This run uses the ASAP7 PDK with modified .lib files. The gates' delay, capacitance and power values were changed, so the results differ from those of the original ASAP7. The other PDK files (.lef, .gds, wire RC) are unchanged.

===== config.mk =====
export PLATFORM = asap7
export DESIGN_NAME = bsh_arb_ctrl
export DESIGN_NICKNAME = d
export VERILOG_FILES = /design/src/rtl/bsh_arb_ctrl.sv
export SDC_FILE = /design/constraint.sdc
export NUM_CORES = 1
export LEC_CHECK = 0
export BC_NLDM_LIB_FILES = /design/modified/asap7sc7p5t_AO_RVT_FF_nldm_211120.lib /design/modified/asap7sc7p5t_INVBUF_RVT_FF_nldm_220122.lib /design/modified/asap7sc7p5t_OA_RVT_FF_nldm_211120.lib /design/modified/asap7sc7p5t_SIMPLE_RVT_FF_nldm_211120.lib /design/modified/asap7sc7p5t_SEQ_RVT_FF_nldm_220123.lib
export BUFFER_PORTS_ARGS = -buffer_cell BUFx2_ASAP7_75t_R
export CORE_MARGIN = 1.2
export CORE_UTILIZATION = 55
export CORNER = BC
export DETAILED_ROUTE_END_ITERATION = 8
export GPL_TIMING_DRIVEN = 0
export PLACE_DENSITY = 0.84
export SETUP_SLACK_MARGIN = 40.0
export SYNTH_ARGS = -nofsm -noshare
export SYNTH_HDL_FRONTEND = slang
export SYNTH_SLANG_ARGS = --single-unit
export TNS_END_PERCENT = 1

===== constraint.sdc =====
# times in ps, capacitances in fF
create_clock -name clk -period 230 [get_ports clk]
set_input_delay 23 -clock clk [delete_from_list [all_inputs] [get_ports clk]]
set_output_delay 23 -clock clk [all_outputs]
set_load 2 [all_outputs]

===== src/rtl/bsh_arb_ctrl.sv =====
// Two-requester barrel-shift service: arbitrates two request ports onto one shared
// 32-bit shifter through a two-stage issue/response pipeline with saturating counters.

module bsh_32 (
  input  logic [31:0] data,
  input  logic [4:0]  sh,
  input  logic        dir,
  output logic [31:0] result
);
  // dir=1 shifts toward the LSB; both directions zero-fill.
  assign result = dir ? (data >> sh) : (data << sh);
endmodule

module bsh_arb_ctrl #(
  parameter int RR_EN = 1,
  parameter int CNT_W = 16
) (
  input  logic             clk,
  input  logic             rst_n,
  input  logic             req0_valid,
  output logic             req0_ready,
  input  logic [31:0]      req0_data,
  input  logic             req0_op,
  input  logic [4:0]       req0_sh,
  input  logic             req1_valid,
  output logic             req1_ready,
  input  logic [31:0]      req1_data,
  input  logic             req1_op,
  input  logic [4:0]       req1_sh,
  output logic             rsp_valid,
  input  logic             rsp_ready,
  output logic [31:0]      rsp_data,
  output logic             rsp_id,
  output logic [CNT_W-1:0] cnt0,
  output logic [CNT_W-1:0] cnt1
);

  localparam logic [CNT_W-1:0] CNT_MAX = '1;

  logic        v1, v2;
  logic [31:0] s1_data;
  logic        s1_op;
  logic [4:0]  s1_sh;
  logic        s1_id;
  logic [31:0] s2_result;
  logic        s2_id;
  logic        last_id;
  logic        adv1, adv2;
  logic        gnt0, gnt1;
  logic        acc0, acc1;
  logic        rsp_fire;
  logic [31:0] shift_out;

  assign adv2 = !v2 || rsp_ready;
  assign adv1 = !v1 || adv2;

  // NOTE: every signal written in always_comb gets a default first so no latch is inferred.
  always_comb begin
    gnt0 = 1'b0;
    gnt1 = 1'b0;
    if (req0_valid && req1_valid) begin
      if (RR_EN != 0) begin
        gnt0 = last_id;
        gnt1 = !last_id;
      end else begin
        gnt0 = 1'b1;
      end
    end else begin
      gnt0 = req0_valid;
      gnt1 = req1_valid;
    end
  end

  // Readies are combinational, so they are gated by rst_n to stay low during reset.
  assign req0_ready = rst_n && gnt0 && adv1;
  assign req1_ready = rst_n && gnt1 && adv1;
  assign acc0       = req0_valid && req0_ready;
  assign acc1       = req1_valid && req1_ready;
  assign rsp_fire   = v2 && rsp_ready;

  bsh_32 u_bsh (
    .data   (s1_data),
    .sh     (s1_sh),
    .dir    (s1_op),
    .result (shift_out)
  );

  // NOTE: sequential state uses non-blocking assignments so all registers update together.
  always_ff @(posedge clk or negedge rst_n) begin
    if (!rst_n) begin
      v1        <= 1'b0;
      s1_data   <= '0;
      s1_op     <= 1'b0;
      s1_sh     <= '0;
      s1_id     <= 1'b0;
      v2        <= 1'b0;
      s2_result <= '0;
      s2_id     <= 1'b0;
      last_id   <= 1'b1;
    end else begin
      if (adv1) begin
        v1 <= acc0 || acc1;
        if (acc0 || acc1) begin
          s1_data <= acc1 ? req1_data : req0_data;
          s1_op   <= acc1 ? req1_op   : req0_op;
          s1_sh   <= acc1 ? req1_sh   : req0_sh;
          s1_id   <= acc1;
          last_id <= acc1;
        end
      end
      if (adv2) begin
        v2 <= v1;
        if (v1) begin
          s2_result <= shift_out;
          s2_id     <= s1_id;
        end
      end
    end
  end

  always_ff @(posedge clk or negedge rst_n) begin
    if (!rst_n) begin
      cnt0 <= '0;
      cnt1 <= '0;
    end else if (rsp_fire) begin
      if (!s2_id && cnt0 != CNT_MAX) cnt0 <= cnt0 + 1'b1;
      if (s2_id  && cnt1 != CNT_MAX) cnt1 <= cnt1 + 1'b1;
    end
  end

  assign rsp_valid = v2;
  assign rsp_data  = s2_result;
  assign rsp_id    = s2_id;

endmodule


===== asap7_excerpts/config.mk =====
# Excerpt of asap7/config.mk
# The design's config.mk overrides what is set with ?=.
export DONT_USE_CELLS          = *x1p*_ASAP7* *xp*_ASAP7*
export DONT_USE_CELLS          += SDF* ICG*
export IO_PLACER_H             ?= M4
export IO_PLACER_V             ?= M5
export PLACE_DENSITY ?= 0.60
export MIN_ROUTING_LAYER       ?= M2
export MIN_CLK_ROUTING_LAYER   ?= M4
export MAX_ROUTING_LAYER       ?= M7

===== asap7_excerpts/tech.lef =====
# Excerpt of asap7/lef/asap7_tech_1x_201209.lef
LAYER M1
  TYPE ROUTING ;
  DIRECTION VERTICAL ;
  PITCH 0.036 ;
  WIDTH 0.018 ;
END M1
LAYER M2
  TYPE ROUTING ;
  DIRECTION HORIZONTAL ;
  WIDTH 0.018 ;
  PITCH 0.045 0.036 ;
END M2
LAYER M3
  TYPE ROUTING ;
  DIRECTION VERTICAL ;
  PITCH 0.036 ;
  WIDTH 0.018 ;
END M3
LAYER M4
  TYPE ROUTING ;
  DIRECTION HORIZONTAL ;
  PITCH 0.048 ;
  WIDTH 0.024 ;
END M4
LAYER M5
  TYPE ROUTING ;
  DIRECTION VERTICAL ;
  PITCH 0.048 ;
  WIDTH 0.024 ;
END M5
LAYER M6
  TYPE ROUTING ;
  DIRECTION HORIZONTAL ;
  PITCH 0.064 ;
  WIDTH 0.032 ;
END M6
LAYER M7
  TYPE ROUTING ;
  DIRECTION VERTICAL ;
  PITCH 0.064 ;
  WIDTH 0.032 ;
  TYPE ROUTING ;
  DIRECTION VERTICAL ;
END M7
# Excerpt of asap7/lef/asap7sc7p5t_28_R_1x_220121a.lef
SITE asap7sc7p5t
  CLASS CORE ;
  SIZE 0.054 BY 0.270 ;
END asap7sc7p5t

===== asap7_excerpts/setRC.tcl =====
# Excerpt of asap7/setRC.tcl
# kohm/um and fF/um, for estimates until the routed wires are extracted.
set_layer_rc -layer M2 -resistance 4.62311E-02 -capacitance 1.84542E-01
set_layer_rc -layer M3 -resistance 3.63251E-02 -capacitance 1.53955E-01
set_layer_rc -layer M4 -resistance 2.03083E-02 -capacitance 1.89434E-01
set_layer_rc -layer M5 -resistance 1.93005E-02 -capacitance 1.71593E-01
set_layer_rc -layer M6 -resistance 1.18619E-02 -capacitance 1.76146E-01
set_layer_rc -layer M7 -resistance 1.25311E-02 -capacitance 1.47030E-01
set_wire_rc -signal -resistance 3.23151E-02 -capacitance 1.73323E-01
set_wire_rc -clock -resistance 5.13971E-02 -capacitance 1.44549E-01

===== asap7_excerpts/modified/cells.lib =====
/* modified .lib (not the original values) */
/* Excerpt of the modified library that the flow read. Cells: for some kinds of gate, the type with
   the most total area after synthesis of run 1. It also covers part of the worst setup path after
   synthesis of run 1. Delay tables are given for some arcs of that path, cut to the rows and
   columns near its slews and loads. Where several tables fit an arc's edges, the slowest sets its
   delay; tables that set no delay on this path are left out. The other tables are samples, cut to
   their first index points. Units and nominal conditions, the same in each file, are given once.
   Everything else is left out. */
/* /design/modified/asap7sc7p5t_AO_RVT_FF_nldm_211120.lib (modified) */
library (asap7sc7p5t_AO_RVT_FF_nldm_211120) {
  delay_model : table_lookup;
  capacitive_load_unit (1,ff);
  leakage_power_unit : "1pW";
  time_unit : "1ps";
  voltage_unit : "1V";
  nom_voltage : 0.77;
  lu_table_template (delay_template_7x7_x1) {
    variable_1 : input_net_transition;
    variable_2 : total_output_net_capacitance;
  }
  cell (AO21x1_ASAP7_75t_R) {
    area : 0.08748;
    leakage_power () {
      value : 154.188;
    }
    pin (Y) {
      direction : output;
      function : "(A1 * A2) + (B)";
      max_capacitance : 46.08;
    }
    pin (A1) {
      direction : input;
      capacitance : 0.700609;
      rise_capacitance : 0.700609;
      fall_capacitance : 0.691105;
    }
    pin (A2) {
      direction : input;
      capacitance : 0.716615;
      rise_capacitance : 0.716615;
      fall_capacitance : 0.716421;
    }
    pin (B) {
      direction : input;
      capacitance : 0.716943;
      rise_capacitance : 0.708304;
      fall_capacitance : 0.716943;
    }
  }
  cell (AO21x2_ASAP7_75t_R) {
    area : 0.10206;
    pin (Y) {
      direction : output;
      function : "(A1 * A2) + (B)";
      max_capacitance : 92.16;
      timing () {
        related_pin : "B";
        timing_sense : positive_unate;
        timing_type : combinational;
        when : "(!A1 * A2)";
        cell_fall (delay_template_7x7_x1) {
          index_1 ("5, 10");
          index_2 ("2.88, 5.76, 11.52");
          values ( \
            "24.1745, 29.0057, 37.4687", \
            "25.5032, 30.3304, 38.8063" \
          );
        }
      }
    }
    pin (A1) {
      direction : input;
      capacitance : 0.700188;
      rise_capacitance : 0.700188;
      fall_capacitance : 0.692585;
    }
    pin (A2) {
      direction : input;
      capacitance : 0.718181;
      rise_capacitance : 0.718095;
      fall_capacitance : 0.718181;
    }
    pin (B) {
      direction : input;
      capacitance : 0.718466;
      rise_capacitance : 0.710336;
      fall_capacitance : 0.718466;
    }
  }
  cell (AO22x2_ASAP7_75t_R) {
    area : 0.1458;
    pin (Y) {
      direction : output;
      function : "(A1 * A2) + (B1 * B2)";
      max_capacitance : 92.16;
      timing () {
        related_pin : "B1";
        timing_sense : positive_unate;
        timing_type : combinational;
        when : "(!A1 * A2 * B2)";
        cell_fall (delay_template_7x7_x1) {
          index_1 ("5, 10, 20, 40");
          index_2 ("1.44, 2.88");
          values ( \
            "22.0424, 24.9959", \
            "23.6987, 26.6517", \
            "27.4364, 30.3699", \
            "33.8695, 36.8754" \
          );
        }
      }
    }
    pin (A1) {
      direction : input;
      capacitance : 0.647156;
      rise_capacitance : 0.647156;
      fall_capacitance : 0.646752;
    }
    pin (A2) {
      direction : input;
      capacitance : 0.703361;
      rise_capacitance : 0.694957;
      fall_capacitance : 0.703361;
    }
    pin (B1) {
      direction : input;
      capacitance : 0.688601;
      rise_capacitance : 0.688601;
      fall_capacitance : 0.680076;
    }
    pin (B2) {
      direction : input;
      capacitance : 0.733106;
      rise_capacitance : 0.733106;
      fall_capacitance : 0.733065;
    }
  }
}
/* /design/modified/asap7sc7p5t_INVBUF_RVT_FF_nldm_220122.lib (modified) */
library (asap7sc7p5t_INVBUF_RVT_FF_nldm_211120) {
  lu_table_template (delay_template_7x7_x1) {
    variable_1 : input_net_transition;
    variable_2 : total_output_net_capacitance;
  }
  power_lut_template (power_template_7x7_x1) {
    variable_1 : input_transition_time;
    variable_2 : total_output_net_capacitance;
  }
  cell (BUFx12f_ASAP7_75t_R) {
    area : 0.26244;
    pin (Y) {
      direction : output;
      function : "A";
      max_capacitance : 368.64;
      timing () {
        related_pin : "A";
        timing_sense : positive_unate;
        timing_type : combinational;
        cell_fall (delay_template_7x7_x1) {
          index_1 ("10, 20, 40");
          index_2 ("5.76, 11.52");
          values ( \
            "11.0838, 12.4824", \
            "13.4918, 14.9011", \
            "16.9794, 18.461" \
          );
        }
      }
    }
    pin (A) {
      direction : input;
      capacitance : 2.65379;
      rise_capacitance : 2.65379;
      fall_capacitance : 2.64885;
    }
  }
  cell (BUFx2_ASAP7_75t_R) {
    area : 0.0729;
    leakage_power () {
      value : 132.207;
    }
    pin (Y) {
      direction : output;
      function : "A";
      max_capacitance : 92.16;
      internal_power () {
        related_pin : "A";
        rise_power (power_template_7x7_x1) {
          index_1 ("5, 10");
          index_2 ("1.44, 2.88");
          values ( \
            "0.225307, 0.235589", \
            "0.218563, 0.227516" \
          );
        }
      }
    }
    pin (A) {
      direction : input;
      capacitance : 0.588583;
      rise_capacitance : 0.588583;
      fall_capacitance : 0.58824;
    }
  }
  cell (BUFx6f_ASAP7_75t_R) {
    area : 0.1458;
    pin (Y) {
      direction : output;
      function : "A";
      max_capacitance : 184.32;
      timing () {
        related_pin : "A";
        timing_sense : positive_unate;
        timing_type : combinational;
        cell_fall (delay_template_7x7_x1) {
          index_1 ("20, 40, 80");
          index_2 ("5.76, 11.52");
          values ( \
            "14.4678, 16.636", \
            "18.072, 20.3408", \
            "23.1466, 25.5866" \
          );
        }
      }
    }
    pin (A) {
      direction : input;
      capacitance : 1.35982;
      rise_capacitance : 1.35982;
      fall_capacitance : 1.35621;
    }
  }
  cell (INVx1_ASAP7_75t_R) {
    area : 0.04374;
    leakage_power () {
      value : 55.1214;
    }
    pin (Y) {
      direction : output;
      function : "!A";
      max_capacitance : 46.08;
      timing () {
        related_pin : "A";
        timing_sense : negative_unate;
        timing_type : combinational;
        cell_rise (delay_template_7x7_x1) {
          index_1 ("5, 10");
          index_2 ("0.72, 1.44, 2.88");
          values ( \
            "3.91253, 5.40021, 8.31334", \
            "5.02593, 6.66703, 9.56703" \
          );
        }
      }
    }
    pin (A) {
      direction : input;
      capacitance : 0.608507;
      rise_capacitance : 0.608473;
      fall_capacitance : 0.608507;
    }
  }
}
/* /design/modified/asap7sc7p5t_OA_RVT_FF_nldm_211120.lib (modified) */
library (asap7sc7p5t_OA_RVT_FF_nldm_211120) {
  lu_table_template (delay_template_7x7_x1) {
    variable_1 : input_net_transition;
    variable_2 : total_output_net_capacitance;
  }
  power_lut_template (power_template_7x7_x1) {
    variable_1 : input_transition_time;
    variable_2 : total_output_net_capacitance;
  }
  cell (OA211x2_ASAP7_75t_R) {
    area : 0.11664;
    leakage_power () {
      value : 305.439;
    }
    pin (Y) {
      direction : output;
      function : "(A1 * B * C) + (A2 * B * C)";
      max_capacitance : 92.16;
      internal_power () {
        related_pin : "C";
        when : "(!A1 * A2 * B)";
        rise_power (power_template_7x7_x1) {
          index_1 ("5, 10");
          index_2 ("1.44, 2.88, 5.76");
          values ( \
            "0.353132, 0.362363, 0.376572", \
            "0.349857, 0.358776, 0.373107" \
          );
        }
      }
    }
    pin (A1) {
      direction : input;
      capacitance : 0.568224;
      rise_capacitance : 0.563471;
      fall_capacitance : 0.568224;
    }
    pin (A2) {
      direction : input;
      capacitance : 0.59894;
      rise_capacitance : 0.59857;
      fall_capacitance : 0.59894;
    }
    pin (B) {
      direction : input;
      capacitance : 0.458868;
      rise_capacitance : 0.458868;
      fall_capacitance : 0.451806;
    }
    pin (C) {
      direction : input;
      capacitance : 0.469624;
      rise_capacitance : 0.469624;
      fall_capacitance : 0.461099;
    }
  }
  cell (OA33x2_ASAP7_75t_R) {
    area : 0.1458;
    pin (Y) {
      direction : output;
      function : "(A1 * B1) + (A1 * B2) + (A1 * B3) + (A2 * B1) + (A2 * B2) + (A2 * B3) + (A3 * B1) + (A3 * B2) + (A3 * B3)";
      max_capacitance : 92.16;
      timing () {
        related_pin : "A3";
        timing_sense : positive_unate;
        timing_type : combinational;
        when : "(!A1 * !A2 * B1 * B2 * B3)";
        cell_fall (delay_template_7x7_x1) {
          index_1 ("5, 10");
          index_2 ("1.44, 2.88, 5.76");
          values ( \
            "30.0321, 33.2652, 38.402", \
            "31.2947, 34.5288, 39.6588" \
          );
        }
      }
    }
    pin (A1) {
      direction : input;
      capacitance : 0.607458;
      rise_capacitance : 0.606505;
      fall_capacitance : 0.607458;
    }
    pin (A2) {
      direction : input;
      capacitance : 0.576877;
      rise_capacitance : 0.575549;
      fall_capacitance : 0.576877;
    }
    pin (A3) {
      direction : input;
      capacitance : 0.644219;
      rise_capacitance : 0.644219;
      fall_capacitance : 0.636677;
    }
    pin (B1) {
      direction : input;
      capacitance : 0.643479;
      rise_capacitance : 0.635538;
      fall_capacitance : 0.643479;
    }
    pin (B2) {
      direction : input;
      capacitance : 0.623083;
      rise_capacitance : 0.615076;
      fall_capacitance : 0.623083;
    }
    pin (B3) {
      direction : input;
      capacitance : 0.681328;
      rise_capacitance : 0.681328;
      fall_capacitance : 0.681001;
    }
  }
}
/* /design/modified/asap7sc7p5t_SIMPLE_RVT_FF_nldm_211120.lib (modified) */
library (asap7sc7p5t_SIMPLE_RVT_FF_nldm_250407) {
  lu_table_template (delay_template_7x7) {
    variable_1 : input_net_transition;
    variable_2 : total_output_net_capacitance;
  }
  cell (AND2x2_ASAP7_75t_R) {
    area : 0.08748;
    cell_leakage_power : 150.793;
    leakage_power () {
      value : 150.793;
    }
    pin (Y) {
      direction : output;
      function : "(A * B)";
      max_capacitance : 92.16;
    }
    pin (A) {
      direction : input;
      capacitance : 0.554216;
      rise_capacitance : 0.554216;
      fall_capacitance : 0.543151;
    }
    pin (B) {
      direction : input;
      capacitance : 0.565471;
      rise_capacitance : 0.564616;
      fall_capacitance : 0.565471;
    }
  }
  cell (AND2x4_ASAP7_75t_R) {
    area : 0.1458;
    pin (Y) {
      direction : output;
      function : "(A * B)";
      max_capacitance : 184.32;
      timing () {
        related_pin : "A";
        timing_sense : positive_unate;
        timing_type : combinational;
        cell_fall (delay_template_7x7) {
          index_1 ("5, 10, 20");
          index_2 ("2.88, 5.76, 11.52");
          values ( \
            "13.2729, 15.3478, 18.8974", \
            "14.8525, 16.9279, 20.4795", \
            "17.9245, 19.9983, 23.5536" \
          );
        }
      }
    }
    pin (A) {
      direction : input;
      capacitance : 1.10572;
      rise_capacitance : 1.10572;
      fall_capacitance : 1.08357;
    }
    pin (B) {
      direction : input;
      capacitance : 1.06555;
      rise_capacitance : 1.06366;
      fall_capacitance : 1.06555;
    }
  }
  cell (NAND2x1_ASAP7_75t_R) {
    area : 0.08748;
    cell_leakage_power : 94.9296;
    leakage_power () {
      value : 94.9296;
    }
    pin (Y) {
      direction : output;
      function : "(!A) + (!B)";
      max_capacitance : 46.08;
      timing () {
        related_pin : "A";
        timing_sense : negative_unate;
        timing_type : combinational;
        cell_rise (delay_template_7x7) {
          index_1 ("5, 10, 20");
          index_2 ("0.72, 1.44");
          values ( \
            "6.66925, 8.39119", \
            "8.07882, 9.81105", \
            "10.5731, 12.6342" \
          );
        }
      }
    }
    pin (A) {
      direction : input;
      capacitance : 1.0574;
      rise_capacitance : 1.0574;
      fall_capacitance : 1.0244;
    }
    pin (B) {
      direction : input;
      capacitance : 1.05894;
      rise_capacitance : 1.05736;
      fall_capacitance : 1.05894;
    }
  }
  cell (NOR2x1_ASAP7_75t_R) {
    area : 0.08748;
    cell_leakage_power : 82.5712;
    leakage_power () {
      value : 82.5712;
    }
    pin (Y) {
      direction : output;
      function : "(!A * !B)";
      max_capacitance : 46.08;
      timing () {
        related_pin : "A";
        timing_sense : negative_unate;
        timing_type : combinational;
        cell_rise (delay_template_7x7) {
          index_1 ("5, 10");
          index_2 ("0.72, 1.44");
          values ( \
            "5.21697, 6.66946", \
            "6.15405, 7.6529" \
          );
        }
      }
    }
    pin (A) {
      direction : input;
      capacitance : 1.03497;
      rise_capacitance : 1.00011;
      fall_capacitance : 1.03497;
    }
    pin (B) {
      direction : input;
      capacitance : 1.04898;
      rise_capacitance : 1.04898;
      fall_capacitance : 1.04712;
    }
  }
  cell (OR2x2_ASAP7_75t_R) {
    area : 0.08748;
    cell_leakage_power : 149.519;
    leakage_power () {
      value : 149.519;
    }
    pin (Y) {
      direction : output;
      function : "(A) + (B)";
      max_capacitance : 92.16;
      timing () {
        related_pin : "A";
        timing_sense : positive_unate;
        timing_type : combinational;
        cell_rise (delay_template_7x7) {
          index_1 ("5, 10");
          index_2 ("1.44, 2.88");
          values ( \
            "12.5697, 14.6423", \
            "13.9431, 16.0104" \
          );
        }
      }
    }
    pin (A) {
      direction : input;
      capacitance : 0.57986;
      rise_capacitance : 0.567126;
      fall_capacitance : 0.57986;
    }
    pin (B) {
      direction : input;
      capacitance : 0.577762;
      rise_capacitance : 0.577762;
      fall_capacitance : 0.577186;
    }
  }
  cell (TIEHIx1_ASAP7_75t_R) {
    area : 0.04374;
    cell_leakage_power : 1.07241;
    leakage_power () {
      value : 1.07241;
    }
    pin (H) {
      direction : output;
      function : "1";
    }
  }
  cell (XNOR2x2_ASAP7_75t_R) {
    area : 0.16038;
    cell_leakage_power : 305.643;
    leakage_power () {
      value : 305.643;
    }
    pin (Y) {
      direction : output;
      function : "(A * B) + (!A * !B)";
      max_capacitance : 92.16;
      timing () {
        related_pin : "A";
        timing_sense : non_unate;
        timing_type : combinational;
        cell_rise (delay_template_7x7) {
          index_1 ("5, 10, 20");
          index_2 ("1.44, 2.88");
          values ( \
            "13.8927, 15.4118", \
            "14.6668, 16.1895", \
            "16.0216, 17.5425" \
          );
        }
      }
    }
    pin (A) {
      direction : input;
      capacitance : 0.952371;
      rise_capacitance : 0.94673;
      fall_capacitance : 0.952371;
    }
    pin (B) {
      direction : input;
      capacitance : 0.892619;
      rise_capacitance : 0.892619;
      fall_capacitance : 0.808031;
    }
  }
}
/* /design/modified/asap7sc7p5t_SEQ_RVT_FF_nldm_220123.lib (modified) */
library (asap7sc7p5t_SEQ_RVT_FF_nldm_220123) {
  lu_table_template (delay_template_7x7) {
    variable_1 : input_net_transition;
    variable_2 : total_output_net_capacitance;
  }
  power_lut_template (passive_power_template_7x1) {
    variable_1 : input_transition_time;
  }
  cell (DFFASRHQNx1_ASAP7_75t_R) {
    area : 0.37908;
    leakage_power () {
      value : 423.29;
    }
    pin (QN) {
      direction : output;
      function : "IQN";
      max_capacitance : 46.08;
      timing () {
        related_pin : "CLK";
        timing_sense : non_unate;
        timing_type : rising_edge;
        cell_fall (delay_template_7x7) {
          index_1 ("5, 10");
          index_2 ("0.72, 1.44");
          values ( \
            "40.1746, 44.4848", \
            "41.8601, 46.1757" \
          );
        }
      }
    }
    pin (CLK) {
      direction : input;
      capacitance : 0.477994;
      rise_capacitance : 0.477994;
      fall_capacitance : 0.47781;
      internal_power () {
        when : "(!D * !RESETN * !SETN * !QN)";
        rise_power (passive_power_template_7x1) {
          index_1 ("5, 10");
          values ( \
            "0.40809, 0.402185" \
          );
        }
      }
    }
    pin (D) {
      direction : input;
      capacitance : 0.592258;
      rise_capacitance : 0.592258;
      fall_capacitance : 0.589485;
    }
    pin (RESETN) {
      direction : input;
      capacitance : 0.762764;
      rise_capacitance : 0.762764;
      fall_capacitance : 0.760288;
    }
    pin (SETN) {
      direction : input;
      capacitance : 1.10624;
      rise_capacitance : 1.104;
      fall_capacitance : 1.10624;
    }
    ff (IQN,IQNN) {
      clear : "!SETN";
      clocked_on : "CLK";
      next_state : "!D";
      preset : "!RESETN";
    }
  }
}

The following results are with the modified .lib, not the original.
# ---- Cells and area after synthesis of run 1, for the excerpt's cell types
# cell count area_um2
set synth_cell_usage {}
lappend synth_cell_usage {DFFASRHQNx1 107 40.562}
lappend synth_cell_usage {OA211x2 77 8.981}
lappend synth_cell_usage {BUFx2 81 5.905}
lappend synth_cell_usage {AO21x1 67 5.861}
lappend synth_cell_usage {NAND2x1 65 5.686}
lappend synth_cell_usage {INVx1 102 4.461}
lappend synth_cell_usage {AND2x2 41 3.587}
lappend synth_cell_usage {XNOR2x2 20 3.208}
lappend synth_cell_usage {OR2x2 28 2.449}
lappend synth_cell_usage {NOR2x1 18 1.575}
lappend synth_cell_usage {OA33x2 4 0.583}
lappend synth_cell_usage {BUFx6f 3 0.437}
lappend synth_cell_usage {AO21x2 3 0.306}
lappend synth_cell_usage {AND2x4 2 0.292}
lappend synth_cell_usage {AO22x2 2 0.292}
lappend synth_cell_usage {BUFx12f 1 0.262}
lappend synth_cell_usage {TIEHIx1 1 0.044}
lappend synth_cell_usage {{types not in the excerpt (23)} 389 48.347}
lappend synth_cell_usage {total 1011 132.838}

# ---- Worst setup path after synthesis of run 1, arc by arc
# OpenSTA, ideal clock, no wires.
dict set report synth_launch {
  path_kind {register to register}
  launch_clk_at_ps 0.0
}
# cell arc edges input_transition_ps output_load_fF arc_delay_ps
set synth_arcs {}
lappend synth_arcs {DFFASRHQNx1 CLK->QN rise->fall 0.0 1.36 42.3}
lappend synth_arcs {BUFx6f A->Y fall->fall 20.4 10.45 16.3}
lappend synth_arcs {BUFx12f A->Y fall->fall 10.1 7.13 11.4}
lappend synth_arcs {AND2x4 A->Y fall->fall 5.7 1.44 12.5}
lappend synth_arcs {AO21x2 B->Y fall->fall 5.6 3.88 26.0}
lappend synth_arcs {AO22x2 B1->Y fall->fall 16.4 1.32 25.8}
lappend synth_arcs {OA33x2 A3->Y fall->fall 9.5 0.45 29.0}
lappend synth_arcs {OA211x2 B->Y fall->fall 9.9 1.40 28.7}
lappend synth_arcs {AOI21x1 B->Y fall->rise 11.8 0.59 10.7}
dict set report synth_capture {
  arrival_time_ps 202.7
  required_ps 213.1
  path_slack_ps 10.4
}

The following results are with the modified .lib, not the original.
==> implementation parameters, run 1 <==
Parameter                              Value

Outcome
  Run status    finished with violations
  Violations in the final reports    setup timing

Global routing
  Wire length of the first global-routing pass    around 5.8 mm
  Number of global-route vias before repair    10.8k
  Gr usage total    0.142
  Largest net degree at the start of global routing    54
  Total congestion overflow after global routing    0

Route
  Post-DRT Antenna Nets    0
  Vias per inst    8.34
  TritonRoute pass-1 iters    4
  Number of DRC markers after the initial detailed-route iteration    between 400 and 500
  DRT Wirelength    3.89 mm
  WL M4    approximately 650 µm
  DR WL/cell    between 2 and 3 µm
  Sum of routed wire segments on M2    between 1 and 1.5 mm
  Remaining design rule violation count    0
  Top sig layer    M6
  Detailed-routed wire length on M3    1.84 mm
  Total number of vias    between 10k and 15k

Floorplanning
  Die W    between 15 and 20 µm
  Die outline height    17.9 µm
  Area inside the core boundary    239 µm²
  Top-Level Pins    ~150
  Number of placement rows    57
  Initial Util    0.557
  Die area    approximately 320 µm²

Synthesis
  Average footprint of a synthesized cell    0.131 µm²
  Share of synthesized area occupied by flip-flops and latches    0.305
  Cell variety after synth    40
  Number of instances in the synthesized netlist    ~1.0k
  Post-synth design cell area    133 µm²
  Yosys reg bits    107
  Count of warnings emitted by yosys    1
  Top flip-flop cell by instance count after synthesis    DFFASRHQNx1_ASAP7_75t_R
  Synth async-reset ratio    1.00

Finish
  Area used by sequential logic in the layout    between 40 and 50 µm²
  Total Nets Final    1436
  FILL cells    about 1.2k
  Total inserted antenna cells    0
  Multi-input logic area    81.3 µm²
  Proportion of layout cells with a drive suffix above 1    0.443
  Area added between synthesis and finish    22.9%

Clocking
  CTS Root Buffer Type    BUFx4_ASAP7_75t_R
  Source-to-sink clock delay at the later pin of the worst-skew pair    43 ps
  Clock edge transition at the registers on the reported setup and hold paths    20 ps
  Clk sinks    107
  Number of levels in the clock H-tree    3
  Deepest clock path buffer count    2
  TritonCTS buffer count    9
  Clock tree from TritonCTS    done

Critical path
  Critical path launch point type    flip-flop
  Kind of critical path    reg -> reg
  Worst Path Arrival    265 ps
  Critical-path cell with the highest stage delay    DFFASRHQNx1_ASAP7_75t_R
  Crit path launch    s1_sh[1]$_DFFE_PN0P_
  Cell-by-cell trace of the critical path    BUFx6f > BUFx12f > AND2x2 > AO21x2 > AO22x2 > OA33x2 > OA211x2 > AOI21x1
  Endpoint class of the critical path    flip-flop
  Slack of the worst reg-to-reg path    -8 ps
  Largest fanout on the critical path    10
  Largest incremental delay on the critical path    50 ps
  Worst setup endpoint    rsp_data[21]$_DFFE_PN0P_
  Terminus of the critical flop-to-flop path    rsp_data[21]$_DFFE_PN0P_
  Data required time at the worst endpoint    about 260 ps
  Cell count of the worst reg-to-reg path    8
  Crit Reg-Reg Startpoint    s1_sh[1]$_DFFE_PN0P_

Timing
  Hold Worst Slack    1.24 ps
  Min setup slack post-route    -7.90 ps
  Worst Max-Slew Pin Slew    105 ps
  Final setup violation count    26
  Upper clock frequency limit    4.20 GHz
  Final worst-path cycle share    1.03
  Setup repair after global routing missed its margin    true
  Number of endpoints with negative hold slack in the final report    0
  Tightest slew margin relative to the limit    0.672
  Clock period minus worst slack    238 ps
  Number of max-slew violations in the final report    0
  Clock skew    5.46 ps

Placement
  Placer Congestion    0.720
  Total of buffers placed on input and output ports    148
  Post-DP HPWL    3.03 mm

Power and ir drop
  Power density normalized to cell area    between 20000 and 30000 nW/µm²
  Total design power    between 4000 and 5000 µW
  Maximum vdd ir drop    9200 µV
  Leakage power figure    0.164 µW

Worst hold path
  Worst min-delay path class    in -> reg

Run
  Max-Cap Viols    0
-- critical path, delay by kind of cell (launching register included) --
kind / cells / cell delay (ps)
AOI/OAI and AO/OA: 5 / 124
DFF: 1 / 50
buffers and inverters: 2 / 28
and+or+nand+nor: 1 / 16
-- cells in the mapped netlist (18+ instances only) --
library cell / count / area (µm²)
OA21x2_ASAP7_75t_R: 57 / 5.82
OAI22x1_ASAP7_75t_R: 27 / 3.94
OR3x1_ASAP7_75t_R: 26 / 2.27
BUFx2_ASAP7_75t_R: 81 / 5.90
OA211x2_ASAP7_75t_R: 77 / 8.98
OR4x1_ASAP7_75t_R: 18 / 1.84
DFFASRHQNx1_ASAP7_75t_R: 107 / 40.6
OR2x2_ASAP7_75t_R: 28 / 2.45
INVx1_ASAP7_75t_R: 102 / 4.46
AOI21x1_ASAP7_75t_R: 39 / 4.55
AO22x1_ASAP7_75t_R: 41 / 5.38
AO221x1_ASAP7_75t_R: 29 / 4.23
OAI21x1_ASAP7_75t_R: 28 / 3.27
NAND2x1_ASAP7_75t_R: 65 / 5.69
XNOR2x2_ASAP7_75t_R: 20 / 3.21
AND2x2_ASAP7_75t_R: 41 / 3.59
AO21x1_ASAP7_75t_R: 67 / 5.86
AOI22x1_ASAP7_75t_R: 39 / 5.69
AND3x1_ASAP7_75t_R: 26 / 2.27
NOR2x1_ASAP7_75t_R: 18 / 1.57
-- metrics by stage --
stage          area, µm²  worst slack [ps]  instances   util  setup TNS [ps]
2_1_floorplan        137              10.8       1117      -               0
3_3_place_gp         152             -75.1       1379  0.636           -2328
3_5_place_dp         152             -14.9       1381  0.638            -153
4_1_cts              162             -5.56       1463  0.681           -29.7
5_1_grt              163             -11.9       1474  0.685            -191
6_report             163             -7.90       1474  0.685            -121
-- layer usage --
layer / vias up / track usage
M7: - / 0
M6: 0 / 0
M5: 4 / 0.0494
M4: 212 / 0.0556
M3: 1366 / 0.279
M2: 6408 / 0.314
M1: 4300 / -
-- kinds of logic (layout without fill, tap and decap cells) --
group           count (synthesis)  count (layout)  share of synthesized area
buf+inv                       193             436                     0.0873
simple gates                  241             241                      0.168
other cells                     1             107                   0.000329
flops                         107             107                      0.305
compound gates                449             449                      0.415
xor+xnor                       20              20                     0.0241
-- placed cells by master, fill, tap and decap left out, drive strengths merged, types with 39 or more instances in the layout --
cell and instances:
AO22 43, AOI21 39, OA211 77, INV 105
DFFASRHQN 107, BUF 327, OA21 57, TIEHI 107
AOI22 39, AND2 43, NAND2 65, AO21 70
-- flip-flops by register name, summed over array words and instances (netlist names), 5 cells and up --
register / cells
rsp_data: 32
s1_data: 32
cnt0: 16
cnt1: 16
s1_sh: 5
-- timing repair --
| action | in CTS | in global routing |
|---|---|---|
| endpoints found under the setup margin | 99 | 102 |
| pin swaps | 58 | 2 |
| resized for setup | 79 | 3 |
| setup buffers | 9 | 4 |
| hold buffers | 57 | 7 |
| endpoints found under the hold margin | 83 | 6 |
-- area by class of cell --
class	instances	area share
multi-input cells	710	0.498
flip-flops and latches	107	0.248
repair buffers	227	0.106
plain buffers	90	0.0544
tie cells	107	0.0287
inverters	103	0.0282
well taps	114	0.0204
clock inverters	6	0.00947
clock buffers	10	0.00607
-- power by group --
part / internal (µW) / switching [µW] / leakage [µW]
sequential: 1170 / 214 / 0.0284
combinational: 1530 / 1470 / 0.133
clock: 134 / 267 / 0.00226
-- how the worst min path moves through the flow --
stage | start | end | slack [ps] | depth (start not counted)
3_3_place_gp | rsp_ready | rsp_valid$_DFFE_PN0P_ | 31 | 2
5_1_grt | req0_data[19] | s1_data[19]$_DFFE_PN0P_ | 0.2 | 4
2_1_floorplan | rst_n | last_id$_DFFE_PN1P_ | -5 | 0
4_1_cts | req1_data[30] | s1_data[30]$_DFFE_PN0P_ | 1 | 4
3_5_place_dp | rst_n | last_id$_DFFE_PN1P_ | 20 | 1
6_report | req0_data[13] | s1_data[13]$_DFFE_PN0P_ | 1 | 4
No activity file was read; power rests on OpenSTA's default activity.
==> run 2, diff against run 1 <==
--- a/config.mk
+++ b/config.mk
@@ -8,12 +8,13 @@
 export BC_NLDM_LIB_FILES = /design/modified/asap7sc7p5t_AO_RVT_FF_nldm_211120.lib /design/modified/asap7sc7p5t_INVBUF_RVT_FF_nldm_220122.lib /design/modified/asap7sc7p5t_OA_RVT_FF_nldm_211120.lib /design/modified/asap7sc7p5t_SIMPLE_RVT_FF_nldm_211120.lib /design/modified/asap7sc7p5t_SEQ_RVT_FF_nldm_220123.lib
 export BUFFER_PORTS_ARGS = -buffer_cell BUFx2_ASAP7_75t_R
 export CORE_MARGIN = 1.2
-export CORE_UTILIZATION = 55
+export CORE_UTILIZATION = 45
 export CORNER = BC
 export DETAILED_ROUTE_END_ITERATION = 8
 export GPL_TIMING_DRIVEN = 0
-export PLACE_DENSITY = 0.84
+export PLACE_DENSITY = 0.73
 export SETUP_SLACK_MARGIN = 40.0
+export SKIP_CTS_REPAIR_TIMING = 1
 export SYNTH_ARGS = -nofsm -noshare
 export SYNTH_HDL_FRONTEND = slang
 export SYNTH_SLANG_ARGS = --single-unit
The following results are with the modified .lib, not the original.
==> run 2 against run 1 <==
The flow finishes with violations (hold timing, setup timing). Cell count increased by 0.61%. Wire length increased by 1.3%. Cell area decreased by 0.96%. Fmax about the same. Non-clock buffer count decreased by 3. Critical path type unchanged.
==> implementation parameters, run 2 (same netlist as run 1, synthesis figures left out) <==
Parameter                              Value

Timing
  Upper clock frequency limit    4.20 GHz (about the same)
  Final setup violation count    25 (-3.8%)
  Final worst-path cycle share    1.03 (about the same)
  Tightest slew margin relative to the limit    0.741 (+0.0692)
  Number of max-slew violations in the final report    0 (unchanged)
  Clock period minus worst slack    238 ps (+0.0481 ps)
  Clock skew    5.66 ps (+0.199 ps)
  Hold Worst Slack    -0.515 ps (-1.75 ps)
  Min setup slack post-route    -7.95 ps (-0.0481 ps)
  Setup repair after global routing missed its margin    true
  Number of endpoints with negative hold slack in the final report    4 (+4)
  Worst Max-Slew Pin Slew    82.7 ps (-22.1 ps)

Clocking
  Source-to-sink clock delay at the later pin of the worst-skew pair    45 ps (about the same)
  Clock tree from TritonCTS    done
  Clk sinks    107 (unchanged)
  Clock edge transition at the registers on the reported setup and hold paths    24 ps (+4 ps)
  Deepest clock path buffer count    2 (unchanged)
  CTS Root Buffer Type    BUFx4_ASAP7_75t_R
  TritonCTS buffer count    9 (unchanged)
  Number of levels in the clock H-tree    3 (unchanged)

Route
  Number of DRC markers after the initial detailed-route iteration    410 (-2.6%)
  Sum of routed wire segments on M2    1.32 mm (+9.7%)
  Post-DRT Antenna Nets    0 (unchanged)
  DRT Wirelength    3.94 mm (+1.3%)
  Detailed-routed wire length on M3    1.81 mm (-1.2%)
  TritonRoute pass-1 iters    4 (unchanged)
  DR WL/cell    2.66 µm (+0.65%)
  Top sig layer    M6
  Remaining design rule violation count    0 (unchanged)
  Total number of vias    12.0k (-2.5%)
  Vias per inst    8.08 (-3.1%)
  WL M4    586 µm (-9.4%)

Placement
  Placer Congestion    0.718 (-0.29%)
  Pre-CTS setup slack    -14.6 ps (+0.326 ps)
  Total of buffers placed on input and output ports    148 (unchanged)
  Total instance count after detailed placement    1393 (+0.87%)
  Post-DP HPWL    3.14 mm (+3.9%)

Critical path
  Endpoint class of the critical path    flip-flop
  Kind of critical path    reg -> reg
  Worst Path Arrival    266 ps (about the same)
  Data required time at the worst endpoint    258 ps (about the same)
  Largest fanout on the critical path    10 (unchanged)
  Critical path launch point type    flip-flop

Run
  Max-Cap Viols    0 (unchanged)

Power and ir drop
  Power density normalized to cell area    29500 nW/µm² (+0.81%)
  Maximum vdd ir drop    6040 µV (-34%)
  Leakage power figure    0.161 µW (-1.9%)

Outcome
  Run status    finished with violations
  Violations in the final reports    hold timing, setup timing

Floorplanning
  Number of placement rows    63 (+11%)
  Area inside the core boundary    291 µm² (+22%)
  Top-Level Pins    149 (unchanged)
  Initial Util    0.456 (-0.101)
  Die area    383 µm² (+19%)
  Die W    19.6 µm (+9.1%)
  Die outline height    19.6 µm (+9.1%)

Global routing
  Largest net degree at the start of global routing    54 (unchanged)
  Wire length of the first global-routing pass    5.70 mm (-2.5%)
  Gr usage total    0.118 (-0.0245)
  Total congestion overflow after global routing    0 (unchanged)
  Number of global-route vias before repair    10.1k (-5.9%)

Finish
  Commonest non-fill, non-tap cells in the layout    BUFx2_ASAP7_75t_R (269), DFFASRHQNx1_ASAP7_75t_R (107), TIEHIx1_ASAP7_75t_R (107), INVx1_ASAP7_75t_R (101), OA211x2_ASAP7_75t_R (77)
  Area added between synthesis and finish    21.7%
  Most common cell after layout, fill and taps aside    BUFx2_ASAP7_75t_R
  Total inserted antenna cells    0 (unchanged)
  Proportion of layout cells with a drive suffix above 1    0.441 (-0.00197)
  Cell Count, Final, Fillers Out    1483 (+0.61%)
  Total Nets Final    1433 (-0.21%)

Worst hold path
  Worst min-delay path class    in -> reg
[run 2: cell count changes in the layout (fill, tap and decap cells not counted), sizes merged]
cell     delta
CKINVDC     -1
INV         +1
BUF         -3
[run 2: layout make-up]
cell class                      count  area [µm²]
Buffer                             90        7.65
Clock buffer                       10       0.991
Clock inverter                      6        1.37
Fill cell                        1561         129
Inverter                          103        4.56
Multi-Input combinational cell    710        81.0
Sequential cell                   107        40.6
Tap cell                          126        3.67
Tie cell                          107        4.68
Timing Repair Buffer              224        17.2
[run 2: worst paths after layout]
path / startpoint / to / slack, ps / depth (start not counted)
worst max-delay path: s1_sh[1]$_DFFE_PN0P_ / rsp_data[21]$_DFFE_PN0P_ / -8 / 8
worst min register to register: cnt1[15]$_DFFE_PN0P_ / cnt1[15]$_DFFE_PN0P_ / 42 / 1
max in group asynchronous: rst_n / rsp_data[7]$_DFFE_PN0P_ / 189 / 5
min in group asynchronous: rst_n / cnt0[4]$_DFFE_PN0P_ / 4 / 5
worst min-delay path: req0_data[12] / s1_data[12]$_DFFE_PN0P_ / -0.5 / 4
worst max register to register: s1_sh[1]$_DFFE_PN0P_ / rsp_data[21]$_DFFE_PN0P_ / -8 / 8
[run 2: per-stage QoR]
stage / util / instance area [µm²] / setup TNS [ps] / power, µW / hold slack, ps
2_1_floorplan: - / 137 / 0 / 3690 / -5.37
3_3_place_gp: 0.522 / 152 / -2508 / 4230 / 30.9
3_5_place_dp: 0.524 / 153 / -190 / 4250 / 24.4
4_1_cts: 0.532 / 155 / -345 / 4630 / -30.7
5_1_grt: 0.555 / 162 / -159 / 4890 / 0.485
6_report: 0.555 / 162 / -110 / 4780 / -0.515
[run 2: critical path, cell delays in order, from the launching register on]
cell	delay (ps)
DFFASRHQNx1_ASAP7_75t_R	49
BUFx6f_ASAP7_75t_R	15
INVx4_ASAP7_75t_R	6
BUFx2_ASAP7_75t_R	18
AO21x2_ASAP7_75t_R	30
AO22x2_ASAP7_75t_R	26
OA33x2_ASAP7_75t_R	31
OA211x2_ASAP7_75t_R	30
AOI21x1_ASAP7_75t_R	11
[run 2: per-layer routing]
metal	GRT usage	vias up
M1	-	4294
M2	0.277	6289
M3	0.226	1178
M4	0.0326	208
M5	0.0417	12
M6	0	0
M7	0	-
[run 2: report_power, final]
| group | internal [µW] | switching (µW) | total [µW] |
|---|---|---|---|
| Clock | 135 | 270 | 405 |
| Combinational | 1520 | 1470 | 2990 |
| Sequential | 1170 | 210 | 1380 |
| Total | 2830 | 1950 | 4780 |
==> run 3, diff against run 2 <==
--- a/config.mk
+++ b/config.mk
@@ -17,5 +17,7 @@
 export SKIP_CTS_REPAIR_TIMING = 1
 export SYNTH_ARGS = -nofsm -noshare
 export SYNTH_HDL_FRONTEND = slang
+export SYNTH_HIERARCHICAL = 1
+export SYNTH_MINIMUM_KEEP_SIZE = 0
 export SYNTH_SLANG_ARGS = --single-unit
 export TNS_END_PERCENT = 1
==> constraint.sdc (replaced) <==
# times in ps, capacitances in fF
create_clock -name clk -period 269 [get_ports clk]
set_input_delay 26.9 -clock clk [delete_from_list [all_inputs] [get_ports clk]]
set_output_delay 26.9 -clock clk [all_outputs]
set_load 2 [all_outputs]
The following results are with the modified .lib, not the original.
==> run 3 against run 2 <==
The run now ends clean. Clock skew down 0.95 ps. Cell area up 1.3%. Non-clock buffer count down 12. Area after synthesis grew 2.7%. Combinational power grew 7.7%. Global-route usage is 0.50 points higher. Utilization about the same. Via count grew 7.0%. Register-to-register slack better by 16 ps. Critical path type unchanged. Largest power group unchanged.
==> implementation parameters, run 3 <==
Parameter                              Value

Outcome
  Run status    finished, final reports clean

Finish
  FILL cells    1590 (+1.9%)
  Post-layout utilization of the core    0.556 (about the same)
  Total inserted antenna cells    0 (unchanged)
  Area added between synthesis and finish    20.2%
  Proportion of layout cells with a drive suffix above 1    0.407 (-0.0339)
  Total Nets Final    1520 (+6.1%)
  Most common cell after layout, fill and taps aside    BUFx2_ASAP7_75t_R
  Cell Count, Final, Fillers Out    1569 (+5.8%)
  Design Area, Final    164 µm² (+1.3%)
  Area used by sequential logic in the layout    40.6 µm² (unchanged)
  Commonest non-fill, non-tap cells in the layout    BUFx2_ASAP7_75t_R (272), INVx1_ASAP7_75t_R (156), AO21x1_ASAP7_75t_R (109), DFFASRHQNx1_ASAP7_75t_R (107), TIEHIx1_ASAP7_75t_R (107)
  Multi-input logic area    82.2 µm² (+1.5%)

Synthesis
  Cell taking the most area after synthesis    DFFASRHQNx1_ASAP7_75t_R
  Cell variety after synth    41 (+2.5%)
  Share of synthesized area occupied by flip-flops and latches    0.297 (-0.00796)
  Average footprint of a synthesized cell    0.123 µm² (-6.1%)
  Number of instances in the synthesized netlist    1106 (+9.4%)
  Count of warnings emitted by yosys    33 (+32)
  Top cells by area in the synthesized netlist    DFFASRHQNx1_ASAP7_75t_R (30%), OA211x2_ASAP7_75t_R (7.3%), AO21x1_ASAP7_75t_R (7.2%)
  Top cell types by occurrence after synthesis    INVx1_ASAP7_75t_R (157), AO21x1_ASAP7_75t_R (112), DFFASRHQNx1_ASAP7_75t_R (107)
  Top flip-flop cell by instance count after synthesis    DFFASRHQNx1_ASAP7_75t_R
  Synth async-reset ratio    1.00 (unchanged)
  Yosys reg bits    107 (unchanged)
  Top-area cell type share of the netlist area    0.297 (-0.00796)
  Most used standard cell by instance count after synthesis    INVx1_ASAP7_75t_R
  Post-synth design cell area    136 µm² (+2.7%)

Critical path
  Kind of critical path    reg -> reg
  Largest fanout on the critical path    8 (-2)
  Cell count of the worst reg-to-reg path    10 (+2)
  Slack of the worst reg-to-reg path    8 ps (+16 ps)
  Crit Reg-Reg Startpoint    s1_sh[1]$_DFFE_PN0P_
  Cell-by-cell trace of the critical path    INVx1 > BUFx6f > BUFx12f > BUFx12f > AO21x1 > AO32x1 > AOI211x1 > AO22x1 > AO221x1 > AO21x1
  Worst Path Arrival    287 ps (+21 ps)
  Data required time at the worst endpoint    295 ps (+37 ps)
  Endpoint class of the critical path    flip-flop
  Critical-path cell with the highest stage delay    DFFASRHQNx1_ASAP7_75t_R
  Critical path launch point type    flip-flop
  Largest incremental delay on the critical path    45 ps (-4 ps)
  Terminus of the critical flop-to-flop path    rsp_data[27]$_DFFE_PN0P_

Power and ir drop
  Power density normalized to cell area    28300 nW/µm² (-4.1%)
  Total design power    4640 µW (-2.8%)
  Leakage power figure    0.160 µW (-0.63%)
  Maximum vdd ir drop    6790 µV (+12%)

Floorplanning
  Die outline height    19.8 µm (+1.2%)
  Number of placement rows    63 (unchanged)
  Die area    392 µm² (+2.3%)
  Die W    19.8 µm (+1.2%)
  Initial Util    0.463 (+0.00638)
  Top-Level Pins    149 (unchanged)
  Area inside the core boundary    295 µm² (+1.3%)

Route
  Post-DRT Antenna Nets    0 (unchanged)
  Detailed-routed wire length on M3    1.84 mm (+1.7%)
  WL M4    735 µm (+25%)
  DR WL/cell    2.64 µm (-0.51%)
  Vias per inst    8.17 (+1.1%)
  DRT Wirelength    4.15 mm (+5.3%)
  Number of DRC markers after the initial detailed-route iteration    490 (+20%)
  Total number of vias    12.8k (+7.0%)
  Remaining design rule violation count    0 (unchanged)
  Sum of routed wire segments on M2    1.34 mm (+1.6%)
  TritonRoute pass-1 iters    4 (unchanged)

Timing
  Clock period minus worst slack    261 ps (+22.9 ps)
  Setup repair after global routing missed its margin    true
  Upper clock frequency limit    3.83 GHz (-8.8%)
  Min setup slack post-route    8.18 ps (+16.1 ps)
  Clock skew    4.72 ps (-0.946 ps)
  Number of max-slew violations in the final report    0 (unchanged)
  Tightest slew margin relative to the limit    0.753 (+0.0115)
  Final worst-path cycle share    0.970 (-0.0650)
  Number of endpoints with negative hold slack in the final report    0 (-4)
  Worst Max-Slew Pin Slew    79.1 ps (-3.68 ps)
  Final setup violation count    0 (-100%)

Worst hold path
  Cell count of the worst hold path    2 (-2)
  Worst Hold Path EP    s1_data[21]$_DFFE_PN0P_
  Min-Delay Startpoint    req0_data[21]
  Worst min-delay path class    in -> reg

Clocking
  Clock edge transition at the registers on the reported setup and hold paths    20 ps (-4 ps)
  Clk sinks    107 (unchanged)
  Deepest clock path buffer count    2 (unchanged)
  Number of levels in the clock H-tree    3 (unchanged)
  TritonCTS buffer count    9 (unchanged)
  CTS Root Buffer Type    BUFx4_ASAP7_75t_R
  Source-to-sink clock delay at the later pin of the worst-skew pair    42 ps (-2 ps)
  Clock tree from TritonCTS    done

Placement
  Post-DP HPWL    3.31 mm (+5.2%)
  Placer Congestion    0.745 (+3.8%)
  Total of buffers placed on input and output ports    148 (unchanged)
  Cell area after placement    156 µm² (+2.3%)
  Pre-CTS setup slack    4.98 ps (+19.6 ps)
  Total instance count after detailed placement    1488 (+6.8%)

Global routing
  Total congestion overflow after global routing    0 (unchanged)
  Gr usage total    0.123 (+0.00501)
  Largest net degree at the start of global routing    47 (-13%)
  Number of global-route vias before repair    10.8k (+6.4%)
  Wire length of the first global-routing pass    6.04 mm (+6.0%)

Run
  Max-Cap Viols    0 (unchanged)
-- run 3: changes by cell type in the layout (fill, tap and decap cells not counted), sizes merged, moves of 31 or more --
cell / change
INV: +56
AO222: +38
OR3: +44
AOI22: -31
NOR2: +61
AO21: +43
-- run 3: cell type report --
cell class	instances	area share
Multi-Input combinational cell	754	0.502
Sequential cell	107	0.247
Timing Repair Buffer	216	0.101
Buffer	86	0.0442
Inverter	158	0.0424
Tie cell	107	0.0286
Tap cell	126	0.0224
Clock inverter	6	0.00676
Clock buffer	9	0.00560
-- run 3: how the worst max path moves through the flow --
stage                              start                  endpoint  slack [ps]  cells after the start
finish              s1_sh[1]$_DFFE_PN0P_  rsp_data[27]$_DFFE_PN0P_           8                     10
global placement                   rst_n   s1_data[11]$_DFFE_PN0P_         -54                      7
floorplan           s1_sh[0]$_DFFE_PN0P_  rsp_data[20]$_DFFE_PN0P_          40                      9
detailed placement  s1_sh[0]$_DFFE_PN0P_  rsp_data[21]$_DFFE_PN0P_           5                      9
CTS                 s1_sh[0]$_DFFE_PN0P_  rsp_data[21]$_DFFE_PN0P_           2                      9
global route        s1_sh[1]$_DFFE_PN0P_  rsp_data[24]$_DFFE_PN0P_           8                     10
-- run 3: cell families (layout without fill, tap and decap cells) --
family                 Yosys count  after routing  share of synthesized area
buffers and inverters          244            475                      0.101
other                            1            107                   0.000321
AO/OA/AOI/OAI                  421            421                      0.371
flip-flops                     107            107                      0.297
AND/OR/NAND/NOR                314            314                      0.208
XOR/XNOR                        19             19                     0.0223
-- run 3: worst max-delay path: cells and delay by family, from the launching register on --
kind | cells | cell delay [ps]
compound gates | 6 | 150
flops | 1 | 45
buf+inv | 4 | 46
-- run 3: where the power goes --
part           switching, µW  internal, µW  total, µW
registers                133           964       1100
logic                   1580          1640       3220
clock network            221           105        327
total                   1930          2710       4640
-- run 3: metal layers --
layer,vias up,track usage,part of all wire
M7,-,0.00216,0.00072
M6,2,0,0.0014
M5,10,0.0365,0.053
M4,256,0.0515,0.18
M3,1429,0.231,0.44
M2,6557,0.284,0.32
M1,4561,-,-
-- run 3: through the flow --
step	hold WS [ps]	setup TNS, ps
detailed placement	37.3	0
global route	0.261	0
CTS	-10.7	0
global placement	41.2	-2029
finish	2.21	0
floorplan	-1.47	0
